File: src/rtl/reversi_pkg.sv
// Shared Reversi definitions: cell encoding, board size, direction table and
// the move-validator state encoding. The flip stage reuses the direction
// indices and delta table so that flip_mask bit d means the same thing in both blocks.
package reversi_pkg;

  localparam int BOARD_DIM = 8;

  // Cell contents as returned by the board read port. 2'b11 is reserved and
  // is treated as a blocking (non-capturable) cell.
  localparam logic [1:0] CELL_EMPTY = 2'b00;
  localparam logic [1:0] CELL_BLACK = 2'b01;
  localparam logic [1:0] CELL_WHITE = 2'b10;

  // Direction indices; bit d of a flip mask refers to direction d.
  // Rows grow downwards, so north is dy = -1.
  localparam logic [2:0] DIR_N  = 3'd0;
  localparam logic [2:0] DIR_NE = 3'd1;
  localparam logic [2:0] DIR_E  = 3'd2;
  localparam logic [2:0] DIR_SE = 3'd3;
  localparam logic [2:0] DIR_S  = 3'd4;
  localparam logic [2:0] DIR_SW = 3'd5;
  localparam logic [2:0] DIR_W  = 3'd6;
  localparam logic [2:0] DIR_NW = 3'd7;

  typedef struct packed {
    logic signed [1:0] dx;
    logic signed [1:0] dy;
  } delta_t;

  typedef enum logic [2:0] {
    MV_IDLE,
    MV_RD_ORG,
    MV_EV_ORG,
    MV_STEP,
    MV_EVAL,
    MV_NEXT,
    MV_FINISH
  } mv_state_e;

  function automatic delta_t dir_delta(input logic [2:0] dir);
    delta_t d;
    d.dx = 2'sd0;
    d.dy = 2'sd0;
    case (dir)
      DIR_N:   begin d.dx =  2'sd0; d.dy = -2'sd1; end
      DIR_NE:  begin d.dx =  2'sd1; d.dy = -2'sd1; end
      DIR_E:   begin d.dx =  2'sd1; d.dy =  2'sd0; end
      DIR_SE:  begin d.dx =  2'sd1; d.dy =  2'sd1; end
      DIR_S:   begin d.dx =  2'sd0; d.dy =  2'sd1; end
      DIR_SW:  begin d.dx = -2'sd1; d.dy =  2'sd1; end
      DIR_W:   begin d.dx = -2'sd1; d.dy =  2'sd0; end
      default: begin d.dx = -2'sd1; d.dy = -2'sd1; end
    endcase
    return d;
  endfunction

endpackage

File: src/rtl/move_validator.sv
// Checks a candidate Reversi move by walking all 8 directions through a synchronous board read port.
// Latency: done 3 cycles after launch for an occupied origin, at most 130 cycles in the worst case.
// Backpressure: none; start is a level, a rising edge in IDLE launches, and start is ignored while busy.
//
// Ports:
//   clk, resetn          clock (rising edge), asynchronous active-low reset
//   start                level enable; its rising edge launches a check
//   cursor_x/cursor_y    candidate cell (0,0 = top-left), sampled at launch
//   player               0 = black to move, 1 = white to move, sampled at launch
//   rd_x/rd_y, rd_data   board read port; rd_data is valid one cycle after the address
//   busy                 high from launch until done
//   done                 one-cycle pulse when valid_move/flip_mask are final
//   valid_move           move is legal (held until next launch)
//   flip_mask            bit d set = direction d captures (held until next launch)
module move_validator
  import reversi_pkg::*;
#(
  parameter int BOARD_BITS = 3
) (
  input  logic                  clk,
  input  logic                  resetn,
  input  logic                  start,
  input  logic [BOARD_BITS-1:0] cursor_x,
  input  logic [BOARD_BITS-1:0] cursor_y,
  input  logic                  player,
  output logic [BOARD_BITS-1:0] rd_x,
  output logic [BOARD_BITS-1:0] rd_y,
  input  logic [1:0]            rd_data,
  output logic                  busy,
  output logic                  done,
  output logic                  valid_move,
  output logic [7:0]            flip_mask
);

  // One extra bit so a step off either edge shows up in the top bit.
  localparam int W = BOARD_BITS + 1;

  mv_state_e             state_q, state_d;
  logic                  start_q;
  logic [BOARD_BITS-1:0] cur_x_q, cur_x_d, cur_y_q, cur_y_d;
  logic                  player_q, player_d;
  logic [BOARD_BITS-1:0] pos_x_q, pos_x_d, pos_y_q, pos_y_d;
  logic [2:0]            dir_q, dir_d;
  logic [2:0]            cnt_q, cnt_d;
  logic [7:0]            mask_q, mask_d;
  logic                  valid_q, valid_d;
  logic                  busy_q, busy_d;
  logic [BOARD_BITS-1:0] rd_x_q, rd_y_q;

  logic                  launch;
  logic [1:0]            own_cell, opp_cell;
  delta_t                dl;
  logic [W-1:0]          nxt_x, nxt_y;
  logic                  oob;

  assign launch   = start && !start_q;
  assign own_cell = player_q ? CELL_WHITE : CELL_BLACK;
  assign opp_cell = player_q ? CELL_BLACK : CELL_WHITE;

  // Neighbour of pos in the current direction. Going below 0 wraps to a value
  // with the top bit set, as does stepping past the last column/row, so the
  // top bit alone flags out-of-bounds.
  assign dl    = dir_delta(dir_q);
  assign nxt_x = {1'b0, pos_x_q} + {{(W-2){dl.dx[1]}}, dl.dx};
  assign nxt_y = {1'b0, pos_y_q} + {{(W-2){dl.dy[1]}}, dl.dy};
  assign oob   = nxt_x[W-1] | nxt_y[W-1];

  always_comb begin
    state_d  = state_q;
    cur_x_d  = cur_x_q;
    cur_y_d  = cur_y_q;
    player_d = player_q;
    pos_x_d  = pos_x_q;
    pos_y_d  = pos_y_q;
    dir_d    = dir_q;
    cnt_d    = cnt_q;
    mask_d   = mask_q;
    valid_d  = valid_q;
    busy_d   = busy_q;
    rd_x     = rd_x_q;
    rd_y     = rd_y_q;
    done     = 1'b0;

    case (state_q)
      MV_IDLE: begin
        if (launch) begin
          cur_x_d  = cursor_x;
          cur_y_d  = cursor_y;
          player_d = player;
          mask_d   = 8'h00;
          valid_d  = 1'b0;
          busy_d   = 1'b1;
          state_d  = MV_RD_ORG;
        end
      end

      MV_RD_ORG: begin
        rd_x    = cur_x_q;
        rd_y    = cur_y_q;
        state_d = MV_EV_ORG;
      end

      MV_EV_ORG: begin
        // Any non-empty origin (including reserved) is illegal; mask stays 0.
        if (rd_data != CELL_EMPTY) begin
          state_d = MV_FINISH;
        end else begin
          dir_d   = DIR_N;
          pos_x_d = cur_x_q;
          pos_y_d = cur_y_q;
          cnt_d   = 3'd0;
          state_d = MV_STEP;
        end
      end

      MV_STEP: begin
        if (oob) begin
          state_d = MV_NEXT;
        end else begin
          rd_x    = nxt_x[BOARD_BITS-1:0];
          rd_y    = nxt_y[BOARD_BITS-1:0];
          pos_x_d = nxt_x[BOARD_BITS-1:0];
          pos_y_d = nxt_y[BOARD_BITS-1:0];
          state_d = MV_EVAL;
        end
      end

      MV_EVAL: begin
        if (rd_data == opp_cell) begin
          // At most 6 interior cells on a line, so 3 bits never wrap.
          cnt_d   = cnt_q + 3'd1;
          state_d = MV_STEP;
        end else begin
          if (rd_data == own_cell && cnt_q != 3'd0) begin
            mask_d[dir_q] = 1'b1;
          end
          state_d = MV_NEXT;
        end
      end

      MV_NEXT: begin
        if (dir_q == DIR_NW) begin
          // Resolve the verdict here so it is already stable during done.
          valid_d = |mask_q;
          state_d = MV_FINISH;
        end else begin
          dir_d   = dir_q + 3'd1;
          pos_x_d = cur_x_q;
          pos_y_d = cur_y_q;
          cnt_d   = 3'd0;
          state_d = MV_STEP;
        end
      end

      MV_FINISH: begin
        done    = 1'b1;
        valid_d = |mask_q;
        busy_d  = 1'b0;
        state_d = MV_IDLE;
      end

      default: begin
        busy_d  = 1'b0;
        state_d = MV_IDLE;
      end
    endcase
  end

  always_ff @(posedge clk or negedge resetn) begin
    if (!resetn) begin
      state_q  <= MV_IDLE;
      start_q  <= 1'b0;
      cur_x_q  <= '0;
      cur_y_q  <= '0;
      player_q <= 1'b0;
      pos_x_q  <= '0;
      pos_y_q  <= '0;
      dir_q    <= 3'd0;
      cnt_q    <= 3'd0;
      mask_q   <= 8'h00;
      valid_q  <= 1'b0;
      busy_q   <= 1'b0;
      rd_x_q   <= '0;
      rd_y_q   <= '0;
    end else begin
      state_q  <= state_d;
      start_q  <= start;
      cur_x_q  <= cur_x_d;
      cur_y_q  <= cur_y_d;
      player_q <= player_d;
      pos_x_q  <= pos_x_d;
      pos_y_q  <= pos_y_d;
      dir_q    <= dir_d;
      cnt_q    <= cnt_d;
      mask_q   <= mask_d;
      valid_q  <= valid_d;
      busy_q   <= busy_d;
      // Read address holds whatever was last driven.
      rd_x_q   <= rd_x;
      rd_y_q   <= rd_y;
    end
  end

  assign busy       = busy_q;
  assign valid_move = valid_q;
  assign flip_mask  = mask_q;

endmodule

File: config.mk
export PLATFORM = ihp-sg13g2
export DESIGN_NAME = move_validator
export DESIGN_NICKNAME = d
export VERILOG_FILES = /design/src/rtl/reversi_pkg.sv /design/src/rtl/move_validator.sv
export SDC_FILE = /design/constraint.sdc
export NUM_CORES = 1
export LEC_CHECK = 0
export BUFFER_PORTS_ARGS = -buffer_cell sg13g2_buf_4
export CAP_MARGIN = 20
export CORE_MARGIN = 25
export CORE_UTILIZATION = 42
export DETAILED_ROUTE_END_ITERATION = 8
export HOLD_SLACK_MARGIN = 0.1
export PLACE_DENSITY = 0.74
export SYNTH_ARGS = -nofsm -noshare
export SYNTH_HDL_FRONTEND = slang
export SYNTH_SLANG_ARGS = --single-unit
File: constraint.sdc
create_clock -name clk -period 1.3 [get_ports clk]
set_input_delay 0.26 -clock clk [delete_from_list [all_inputs] [get_ports clk]]
set_output_delay 0.26 -clock clk [all_outputs]
set_load 0.005 [all_outputs]
# Word level (Yosys, flattened, before mapping)
# Index checks and enable logic that the tools add are counted.
# classes
magnitude_cmp	2
n_eq_ne	23
reduce_logical	22
bitwise	3
addsub	4
n_mux	39
# ops
operator	count
$mux W3	16
$pmux W4 S7	1
$pmux W3 S3	3
$mux W8	3
$eq A3 B3 Y1 const B	7
$pmux W3 S2	3
$pmux W3 S6	1
$ne A2 B2 Y1 const B	8
$pmux W8 S2	1
$eq A3 B2 Y1 const B	4
$reduce_and A4 Y1	3
$reduce_bool A3 Y1	4
$add A3 B4 Y4	2
$or A8 B8 Y8	1
$reduce_or A8 Y1	1
$add A3 B1 Y3 const B	2
$eq A3 B1 Y1 const B	2
$logic_not A3 Y1	2
$mux W1	6
$reduce_and A3 Y1	2
$reduce_bool A2 Y1	3
$reduce_or A5 Y1	1
$eq A2 B2 Y1	2
$lt A3 B4 Y1 const B	1
10 further kinds	14
# totals
register_bits	39
input_bits	12
word_cells	107
output_inout_bits	17

# Depth between registers and ports, before layout
# Gate-level depths: netlist of the first run.
# depth
depth_word	8
ltp_mapped	9
mapped_depth_nobuf	6

# Worst setup path after synthesis of the first run
# No wires, ideal clock.
# synth_timing
path_kind	reg2out
start	register pos_x_q[0]
end	output port rd_y[1]
stages_incl_launch_ff	7
t_arrival_ns	1.042
setup_slack_ns	-0.002
t_required_ns	1.040
path_cell_list	dfrbpq_1 nor2b_1 nand3_1 a21oi_1 nor2_2 o21ai_1 a21o_1
# synth_via
elab_chain_len	4
# synth_lines
item	line	source
start, declared	move_validator.sv:42	logic [BOARD_BITS-1:0] pos_x_q, pos_x_d, pos_y_q, pos_y_d;
start signal, assigned	move_validator.sv:191	pos_x_q <= pos_x_d;
$add A3 B4 Y4	move_validator.sv:64	assign nxt_x = {1'b0, pos_x_q} + {{(W-2){dl.dx[1]}}, dl.dx};
$or A1 B1 Y1	move_validator.sv:66	assign oob = nxt_x[W-1] | nxt_y[W-1];
$mux W3	move_validator.sv:117	if (oob) begin
$pmux W3 S2	move_validator.sv:84	case (state_q)
end, declared	move_validator.sv:27	output logic [BOARD_BITS-1:0] rd_y,
# No other way between the ends.

# Final worst setup path of the first run
# layout_timing
start	register dir_q[2]
end	output port rd_x[0]
# layout_via
elab_chain_len	6
elab_cells_between_ends	13
classes_between	2 x add/sub; 6 x eq/ne; 3 x mux; 1 x bitwise; 1 x reduce/logical
# layout_lines
item	line	source
start, declared	move_validator.sv:43	logic [2:0] dir_q, dir_d;
start signal, assigned	move_validator.sv:193	dir_q <= dir_d;
$eq A3 B3 Y1, or another cell as far along	reversi_pkg.sv:44	case (dir)
$pmux W4 S7 (*)	reversi_pkg.sv:44	
$add A3 B4 Y4, on equally long branches	move_validator.sv:64, move_validator.sv:65	
$or A1 B1 Y1	move_validator.sv:66	
$mux W3 (*)	move_validator.sv:117	
$pmux W3 S2 (*)	move_validator.sv:84	
end, declared	move_validator.sv:26	output logic [BOARD_BITS-1:0] rd_x,
# Every way passes the cells marked *; elsewhere a longest branch is shown, timed or not.

==> qor.yml, run 1 <==
synth_cell_type_count: 32
cts-root-buf: "buf_4"
critPathTopFamily: "compound AO/OA/AOI/OAI gates"
start_util: 0.437
p_per_area_nw_per_um2: 1020
metal2_length_um: 4320
grt_overflow: 0
die_x_um: 148
grt_max_degree: 9
start_kind: "flop"
cts_max_level: 3
clkPwrFrac: 0.102
clock_skew_ps: 5.14
drtIter0Drc: 102
ant_nets: 0
max_freq_ghz: 0.604
cp.arrival_ps: 1390
post-route-period-util: 1.27
wl_metal4_um: 136
setup_violations: 7
cp_max_fo: 7
max_slew_margin: 0.901
antenna_found_initial: 0
pin_count: 29
place_congestion: 0.471
grt.total_usage: 0.0542
hpwl_um: 6310
power_switching_w: 0.00153
violations: "negative setup slack"
crit_top_cell: "o21ai_1"
outcome: "complete, but fails checks"
final_common_cell: "buf_1"
path_buf_inv: 2
io_buffers: 28
drv_fanout: 0
num_rows: 25
syn_avg_cell_area_um2: 15.8
final_nets: 367
worst_path_max_delay_cell: "dfrbpq_2"
antenna_cells: 0
wl_per_cell_um: 22.7
rsz0062_at_grt: "true"
grt_pass1_vias: 2201
min_period_ps: 1650
ys_ff_latch: 39
syn-instance-count: 253
routed_via_density: 5.83
taps: 0
slowest_delay_ps: 220
syn_to_final_growth_pct: 26.6
ir_drop_mv: 9.72
yosysWarnings: 1
cp_cell_sequence: "and3_1, o21ai_1, nand2b_2, nor2_2, o21ai_1, buf_2, a221oi_1, buf_4"
dp_slack_ps: -121
dr.pass1.iters: 4
timing.final.hold_violations: 0
mostFrequentLayoutCells: "buf_1 (64), buf_4 (39), dfrbpq_1 (36)"
drive_above_1_share: 0.186
vias: 2064
worstMarginPinSlew_ps: 248
clkTransAtPathRegs_ps: 40
fin_ws_ps: -355
grt_pass1_wl_um: 13100
synthesis.area_um2: 4000
hp-class: "in2reg"
combPwrFrac: 0.417
synth_fp_nets: 265
clockBufferDepth: 2
finalMaxSlewViolations: 0
cts_tree: "built"
yosys_most_used_dff: "dfrbpq_1"
insertion_delay_ps: 240
core_region_area_um2: 9160
cts_made_buffers: 9
power_frac_seq: 0.481
internal_power_w: 0.00365
dr_wl_metal3_um: 3600
power.total_w: 0.00518
crit_path_end_kind: "output port"
ys_seq_area_frac: 0.478
die_h_um: 148
maxCapViolations: 0
switching_share: 0.295
cts_sinks: 39
crit_type: "reg2out"
drc: 0
dieArea_um2: 21800
leakage_nw: 286
routed_wl_um: 8050
crit_required_ps: 1040
kinds of logic (layout without fill, tap and decap cells):
| logic type | after synthesis | in the layout | share of synthesized area |
|---|---|---|---|
| and+or+nand+nor | 111 | 111 | 0.249 |
| AOI/OAI and AO/OA | 58 | 58 | 0.151 |
| DFF | 39 | 39 | 0.478 |
| buffers and inverters | 31 | 132 | 0.0658 |
| xor gates and xnor gates | 8 | 8 | 0.0290 |
| muxes | 6 | 6 | 0.0272 |
power by group through the flow:
| stage | clock network [W] | logic [W] | registers [W] |
|---|---|---|---|
| after global routing | 0.000588 | 0.00244 | 0.00254 |
| after floorplan | 0 | 0.00121 | 0.00243 |
| after global placement | 0 | 0.00198 | 0.00250 |
| after detailed placement | 0 | 0.00202 | 0.00251 |
| after CTS | 0.000543 | 0.00214 | 0.00249 |
| final | 0.000526 | 0.00216 | 0.00249 |
cells in the mapped netlist (2+ instances only):
cell type   n  area (um2)
and3_1      5        63.5
nand2_1    13        94.3
a21o_1      3        38.1
inv_1      16        87.1
nor2b_1     8        72.6
buf_8       3        70.8
nand2b_1    9        81.6
mux2_1      6         109
nor3_1      9        81.6
xnor2_1     5        72.6
a21oi_1    23         209
or2_1       2        18.1
a221oi_1   11         160
nand3b_1    4        50.8
dfrbpq_1   39        1910
xor2_1      3        43.5
nor4_1      4        43.5
nor2_2      2        21.8
o21ai_1    18         163
nor2_1     31         225
buf_1       5        36.3
buf_2       6        54.4
nand3_1     9        81.6
a22oi_1     2        21.7
and2_1     10        90.7
layer usage:
layer	vias up	share of wire	GRT usage
Metal2	928	0.54	0.136
Metal1	1110	-	-
Metal3	26	0.45	0.0863
Metal5	-	0	0
Metal4	0	0.017	0
worst paths after layout:
| kind | startpoint | to | slack (ps) | depth (start not counted) |
|---|---|---|---|---|
| max | dir_q[2] | rd_x[0] | -350 | 8 |
| min | cursor_x[1] | cur_x_q[1] | 190 | 3 |
| max reg2reg | dir_q[2] | rd_x_q[0] | -310 | 14 |
| min reg2reg | valid_move | valid_move | 300 | 2 |
| max in group asynchronous | resetn | cur_y_q[2] | 690 | 3 |
| min in group asynchronous | resetn | pos_y_q[0] | 230 | 1 |
worst min-delay path: stages:
cell and delay (ps):
buf_4 60, nand2_1 30, o21ai_1 40
stage by stage:
stage	TNS (ps)	util	hold WS (ps)	cell area, um2	instances
2_1_floorplan	0	-	278	4010	253
6_report	-2240	0.553	185	5060	354
3_3_place_gp	-261	0.520	292	4770	331
4_1_cts	-2010	0.547	102	5010	352
3_5_place_dp	-485	0.520	293	4770	331
5_1_grt	-3210	0.553	158	5060	354
state kept, by name, indices dropped and copies added, names as in the netlist:
register,count
busy,1
cnt_q,3
cur_x_q,3
cur_y_q,3
dir_q,3
flip_mask,8
player_q,1
pos_x_q,3
pos_y_q,3
rd_x_q,3
rd_y_q,3
start_q,1
state_q,3
valid_move,1
final cells by class:
cell class | instances | area (um2)
clock buffer | 9 | 131
inverter | 16 | 88.9
sequential | 39 | 1920
clock inverter | 1 | 5.44
fill | 512 | 4100
timing repair buffer | 106 | 1060
multi-input combinational | 183 | 1860
timing repair:
action / in CTS / in global routing
hold buffers: 0 / 1
setup buffers: 12 / 2
gates resized for setup: 5 / 7
endpoints found under the hold margin: 0 / 1
pin swaps: 12 / 5
setup endpoints to repair: 8 / 12
No activity file was read; power rests on OpenSTA's default activity.
==> inputs of run 2 (changes only) <==
CORE_UTILIZATION = 52   (was 42)
PLACE_DENSITY = 0.87   (was 0.74)
==> qor.yml, run 2 (synthesis gave the netlist of run 1 again) <==
outcome: "complete, but fails checks"
violations: "negative setup slack"
clock_skew_ps: 7.86  # +2.72 ps
max_freq_ghz: 0.593  # -1.9%
clkTransAtPathRegs_ps: 50  # about the same
antenna_cells: 0  # unchanged
num_rows: 22  # -12%
hpwl_um: 6200  # -1.7%
taps: 0  # unchanged
antenna_found_initial: 0  # unchanged
leakage_nw: 171  # -40%
syn_to_final_growth_pct: 26.3
finalMaxSlewViolations: 0  # unchanged
die_h_um: 138  # -6.7%
dp_slack_ps: -113  # +8.15 ps
start_kind: "flop"
final_nets: 364  # -0.82%
timing.final.hold_violations: 0  # unchanged
cts_sinks: 39  # unchanged
ir_drop_mv: 9.68  # -0.42%
drtIter0Drc: 132  # +29%
crit_required_ps: 1040  # about the same
setup_tns_ps: -2020  # +212 ps
fin_cells: 351  # -0.85%
crit_type: "reg2out"
cts_tree: "built"
dieArea_um2: 19000  # -13%
final_common_cell: "buf_1"
core_region_area_um2: 7220  # -21%
start_util: 0.554  # +0.117
placedCellCount: 325  # -1.8%
grt_overflow: 0  # unchanged
cts_made_buffers: 9  # unchanged
cp_max_fo: 7  # unchanged
post-route-period-util: 1.30  # +0.0253
wl_per_cell_um: 23.3  # +2.3%
place_congestion: 0.473  # +0.34%
largest_reg_flops: 8  # unchanged
worstMarginPinSlew_ps: 216  # -31.5 ps
mostFrequentLayoutCells: "buf_1 (57), buf_4 (43), dfrbpq_1 (36)"
cp.arrival_ps: 1430  # +40 ps
final_cell_area_um2: 5050  # -0.22%
insertion_delay_ps: 230  # about the same
fin_ws_ps: -388  # -32.9 ps
vias: 2096  # +1.6%
ant_nets: 0  # unchanged
routed_wl_um: 8170  # +1.4%
grt_max_degree: 9  # unchanged
cts-root-buf: "buf_4"
dr.pass1.iters: 4  # unchanged
drc: 0  # unchanged
routed_via_density: 5.97  # +2.4%
drive_above_1_share: 0.202  # +0.0158
placed_area_um2: 4680  # -1.8%
crit_path_end_kind: "output port"
grt.total_usage: 0.0577  # +0.00355
max_slew_margin: 0.914  # +0.0126
hp-class: "in2reg"
min_period_ps: 1690  # +32.9 ps
p_per_area_nw_per_um2: 1030  # +0.48%
maxCapViolations: 0  # unchanged
pin_count: 29  # unchanged
io_buffers: 28  # unchanged
grt_pass1_wl_um: 12500  # -4.4%
rsz0062_at_grt: "true"
setup_violations: 6  # -1
die_x_um: 138  # -6.7%
clockBufferDepth: 2  # unchanged
power.total_w: 0.00520  # +0.26%
cts_max_level: 3  # unchanged
drv_fanout: 0  # unchanged
grt_pass1_vias: 2041  # -7.3%
==> run 2: cell types whose count changed in the layout (fill, tap and decap cells not counted), sizes merged <==
cell  delta
buf      -3
==> run 2: final cells by class <==
| cell class | count | area (um2) |
|---|---|---|
| Clock inverter | 1 | 5.44 |
| Fill cell | 333 | 2170 |
| Timing Repair Buffer | 103 | 1050 |
| Clock buffer | 9 | 131 |
| Sequential cell | 39 | 1920 |
| Inverter | 16 | 87.1 |
| Multi-Input combinational cell | 183 | 1860 |
==> run 2: per-layer routing <==
metal,routed length (um),global-route usage
Metal5,0,0
Metal4,284,0
Metal3,3290,0.0831
Metal2,4590,0.156
==> run 2: worst paths after layout <==
kind	from	to	slack, ps	depth (start not counted)
worst max-delay path	dir_q[2]	rd_x[1]	-390	8
worst min-delay path	cursor_y[1]	cur_y_q[1]	190	3
worst max register to register	dir_q[2]	rd_x_q[1]	20	8
worst min register to register	flip_mask[4]	flip_mask[4]	310	2
max in group asynchronous	resetn	cur_x_q[2]	760	2
min in group asynchronous	resetn	cur_y_q[2]	250	1
==> run 2: through the flow <==
step	util	hold slack [ps]
CTS	0.676	117
finish	0.699	190
global route	0.699	176
global placement	0.648	292
floorplan	-	278
detailed placement	0.648	291
==> run 2: worst max-delay path, stage by stage (launching register included) <==
cell,delay (ps)
dfrbpq_2,220
and3_1,110
o21ai_1,100
nand2b_2,90
nor2_2,70
o21ai_1,100
buf_2,120
a221oi_1,230
buf_4,160
==> run 2: power by group <==
group	switching (W)	internal (W)
Combinational	0.00109	0.00113
Clock	0.000264	0.000256
Sequential	0.000192	0.00227
==> run 2: timing repair <==
| action | 4_1_cts | 5_1_grt |
|---|---|---|
| setup buffers | 5 | 11 |
| pin swaps | 12 | 7 |
| hold buffers | 0 | 1 |
| gates resized for setup | 10 | 13 |
| endpoints found under the hold margin | 0 | 1 |
| endpoints found under the setup margin | 10 | 15 |
==> inputs of run 3 (changes only) <==
CELL_PAD_IN_SITES_DETAIL_PLACEMENT = 0   (was unset)
CELL_PAD_IN_SITES_GLOBAL_PLACEMENT = 2   (was unset)
CORE_UTILIZATION = 35   (was 52)
PLACE_DENSITY = 0.88   (was 0.87)
==> qor.yml, run 3 (synthesis gave the netlist of run 1 again) <==
outcome: "complete, but fails checks"
violations: "negative setup slack"
slowest_delay_ps: 210  # -20 ps
grt_max_degree: 9  # unchanged
num_rows: 27  # +23%
routed_wl_um: 8190  # +0.23%
clock_skew_ps: 7.71  # -0.143 ps
start_kind: "flop"
syn_to_final_growth_pct: 24.9
timing.hold.ws_ps: 187  # -2.88 ps
drc: 0  # unchanged
drive_above_1_share: 0.185  # -0.0173
crit_type: "reg2out"
die_x_um: 157  # +14%
antenna_found_initial: 0  # unchanged
mostFrequentLayoutCells: "buf_1 (54), buf_4 (39), dfrbpq_1 (36)"
finalMaxSlewViolations: 0  # unchanged
start_util: 0.370  # -0.184
cp_max_fo: 7  # unchanged
ant_nets: 0  # unchanged
cts_tree: "built"
rsz0062_at_grt: "true"
largest_reg_flops: 8  # unchanged
cts_sinks: 39  # unchanged
antenna_cells: 0  # unchanged
place_congestion: 0.472  # about the same
insertion_delay_ps: 230  # about the same
worst_path_max_delay_cell: "dfrbpq_2"
maxCapViolations: 0  # unchanged
core_region_area_um2: 10800  # +50%
grt_pass1_vias: 2057  # +0.78%
hp-class: "in2reg"
final_nets: 359  # -1.4%
dr.pass1.iters: 4  # unchanged
taps: 0  # unchanged
critPathTopFamily: "compound AO/OA/AOI/OAI gates"
pin_count: 29  # unchanged
leakage_nw: 389  # +130%
grt_pass1_wl_um: 13000  # +3.3%
placedCellCount: 331  # +1.8%
timing.final.hold_violations: 0  # unchanged
final_common_cell: "buf_1"
power.total_w: 0.00507  # -2.3%
setup_violations: 6  # unchanged
p_per_area_nw_per_um2: 1020  # -1.3%
hpwl_um: 6400  # +3.2%
die_h_um: 157  # +14%
grt_overflow: 0  # unchanged
dp_slack_ps: -138  # -24.7 ps
clockBufferDepth: 2  # unchanged
routed_via_density: 5.86  # -1.9%
cts_max_level: 3  # unchanged
cts-root-buf: "buf_4"
wl_per_cell_um: 23.7  # +1.7%
cts_made_buffers: 9  # unchanged
max_slew_margin: 0.915  # +0.00164
path_buf_inv: 2  # unchanged
min_period_ps: 1600  # -84.4 ps
postLayoutCoreUtil: 0.462  # -0.238
io_buffers: 28  # unchanged
cp_cell_sequence: "and3_1, o21ai_1, nand2b_2, nor2_2, o21ai_1, buf_2, a221oi_1, buf_4"
fin_ws_ps: -303  # +84.4 ps
max_freq_ghz: 0.624  # +5.3%
worstMarginPinSlew_ps: 212  # -4.12 ps
fin_cells: 346  # -1.4%
crit_top_cell: "o21ai_1"
grt.total_usage: 0.0483  # -0.00942
vias: 2027  # -3.3%
drv_fanout: 0  # unchanged
drtIter0Drc: 92  # -30%
clkTransAtPathRegs_ps: 50  # about the same
cp.arrival_ps: 1340  # -90 ps
ir_drop_mv: 12.1  # +25%
crit_path_end_kind: "output port"
dieArea_um2: 24600  # +30%
post-route-period-util: 1.23  # -0.0650
crit_required_ps: 1040  # about the same
[run 3: changes by cell type in the layout (fill, tap and decap cells not counted), sizes merged]
cell / change
buf: -5
[run 3: tightest hold or removal path, delay by kind of cell]
family          cells  cell delay (ps)
simple gates        1               30
compound gates      1               40
buf+inv             1               60
[run 3: repair_timing]
action,4_1_cts,5_1_grt
pin swaps,10,3
endpoints found under the setup margin,6,11
hold buffers,0,1
endpoints found under the hold margin,0,1
resized for setup,6,4
setup buffers,2,2
[run 3: per-layer routing]
layer   global-route usage  wire (um)
Metal5                   0          0
Metal4                   0         55
Metal3              0.0770       3730
Metal2               0.121       4400
[run 3: worst paths after layout]
kind                        startpoint            to  slack, ps  cells after the start
hold reg to reg             valid_move    valid_move        300                      2
setup / recovery              dir_q[2]       rd_x[2]       -300                      8
max in group asynchronous       resetn  flip_mask[4]        690                      3
setup reg to reg            state_q[0]  flip_mask[6]        110                      7
hold / removal             cursor_x[1]    cur_x_q[1]        190                      3
min in group asynchronous       resetn    valid_move        240                      1
[run 3: stage by stage]
| stage | setup TNS (ps) | instance area, um2 |
|---|---|---|
| finish | -1750 | 5000 |
| global route | -2470 | 5000 |
| CTS | -1760 | 4960 |
| detailed placement | -683 | 4800 |
| global placement | -410 | 4800 |
| floorplan | 0 | 4010 |
[run 3: report_power, final]
group / switching [W] / total [W] / internal, W
combinational: 0.000981 / 0.00204 / 0.00106
sequential: 0.000230 / 0.00250 / 0.00227
clock: 0.000279 / 0.000535 / 0.000256
[run 3: layout make-up]
type	count	area [um2]
Clock buffer	9	131
Sequential cell	39	1920
Multi-Input combinational cell	183	1840
Clock inverter	1	5.44
Inverter	16	87.1
Timing Repair Buffer	98	1020
Fill cell	679	5830
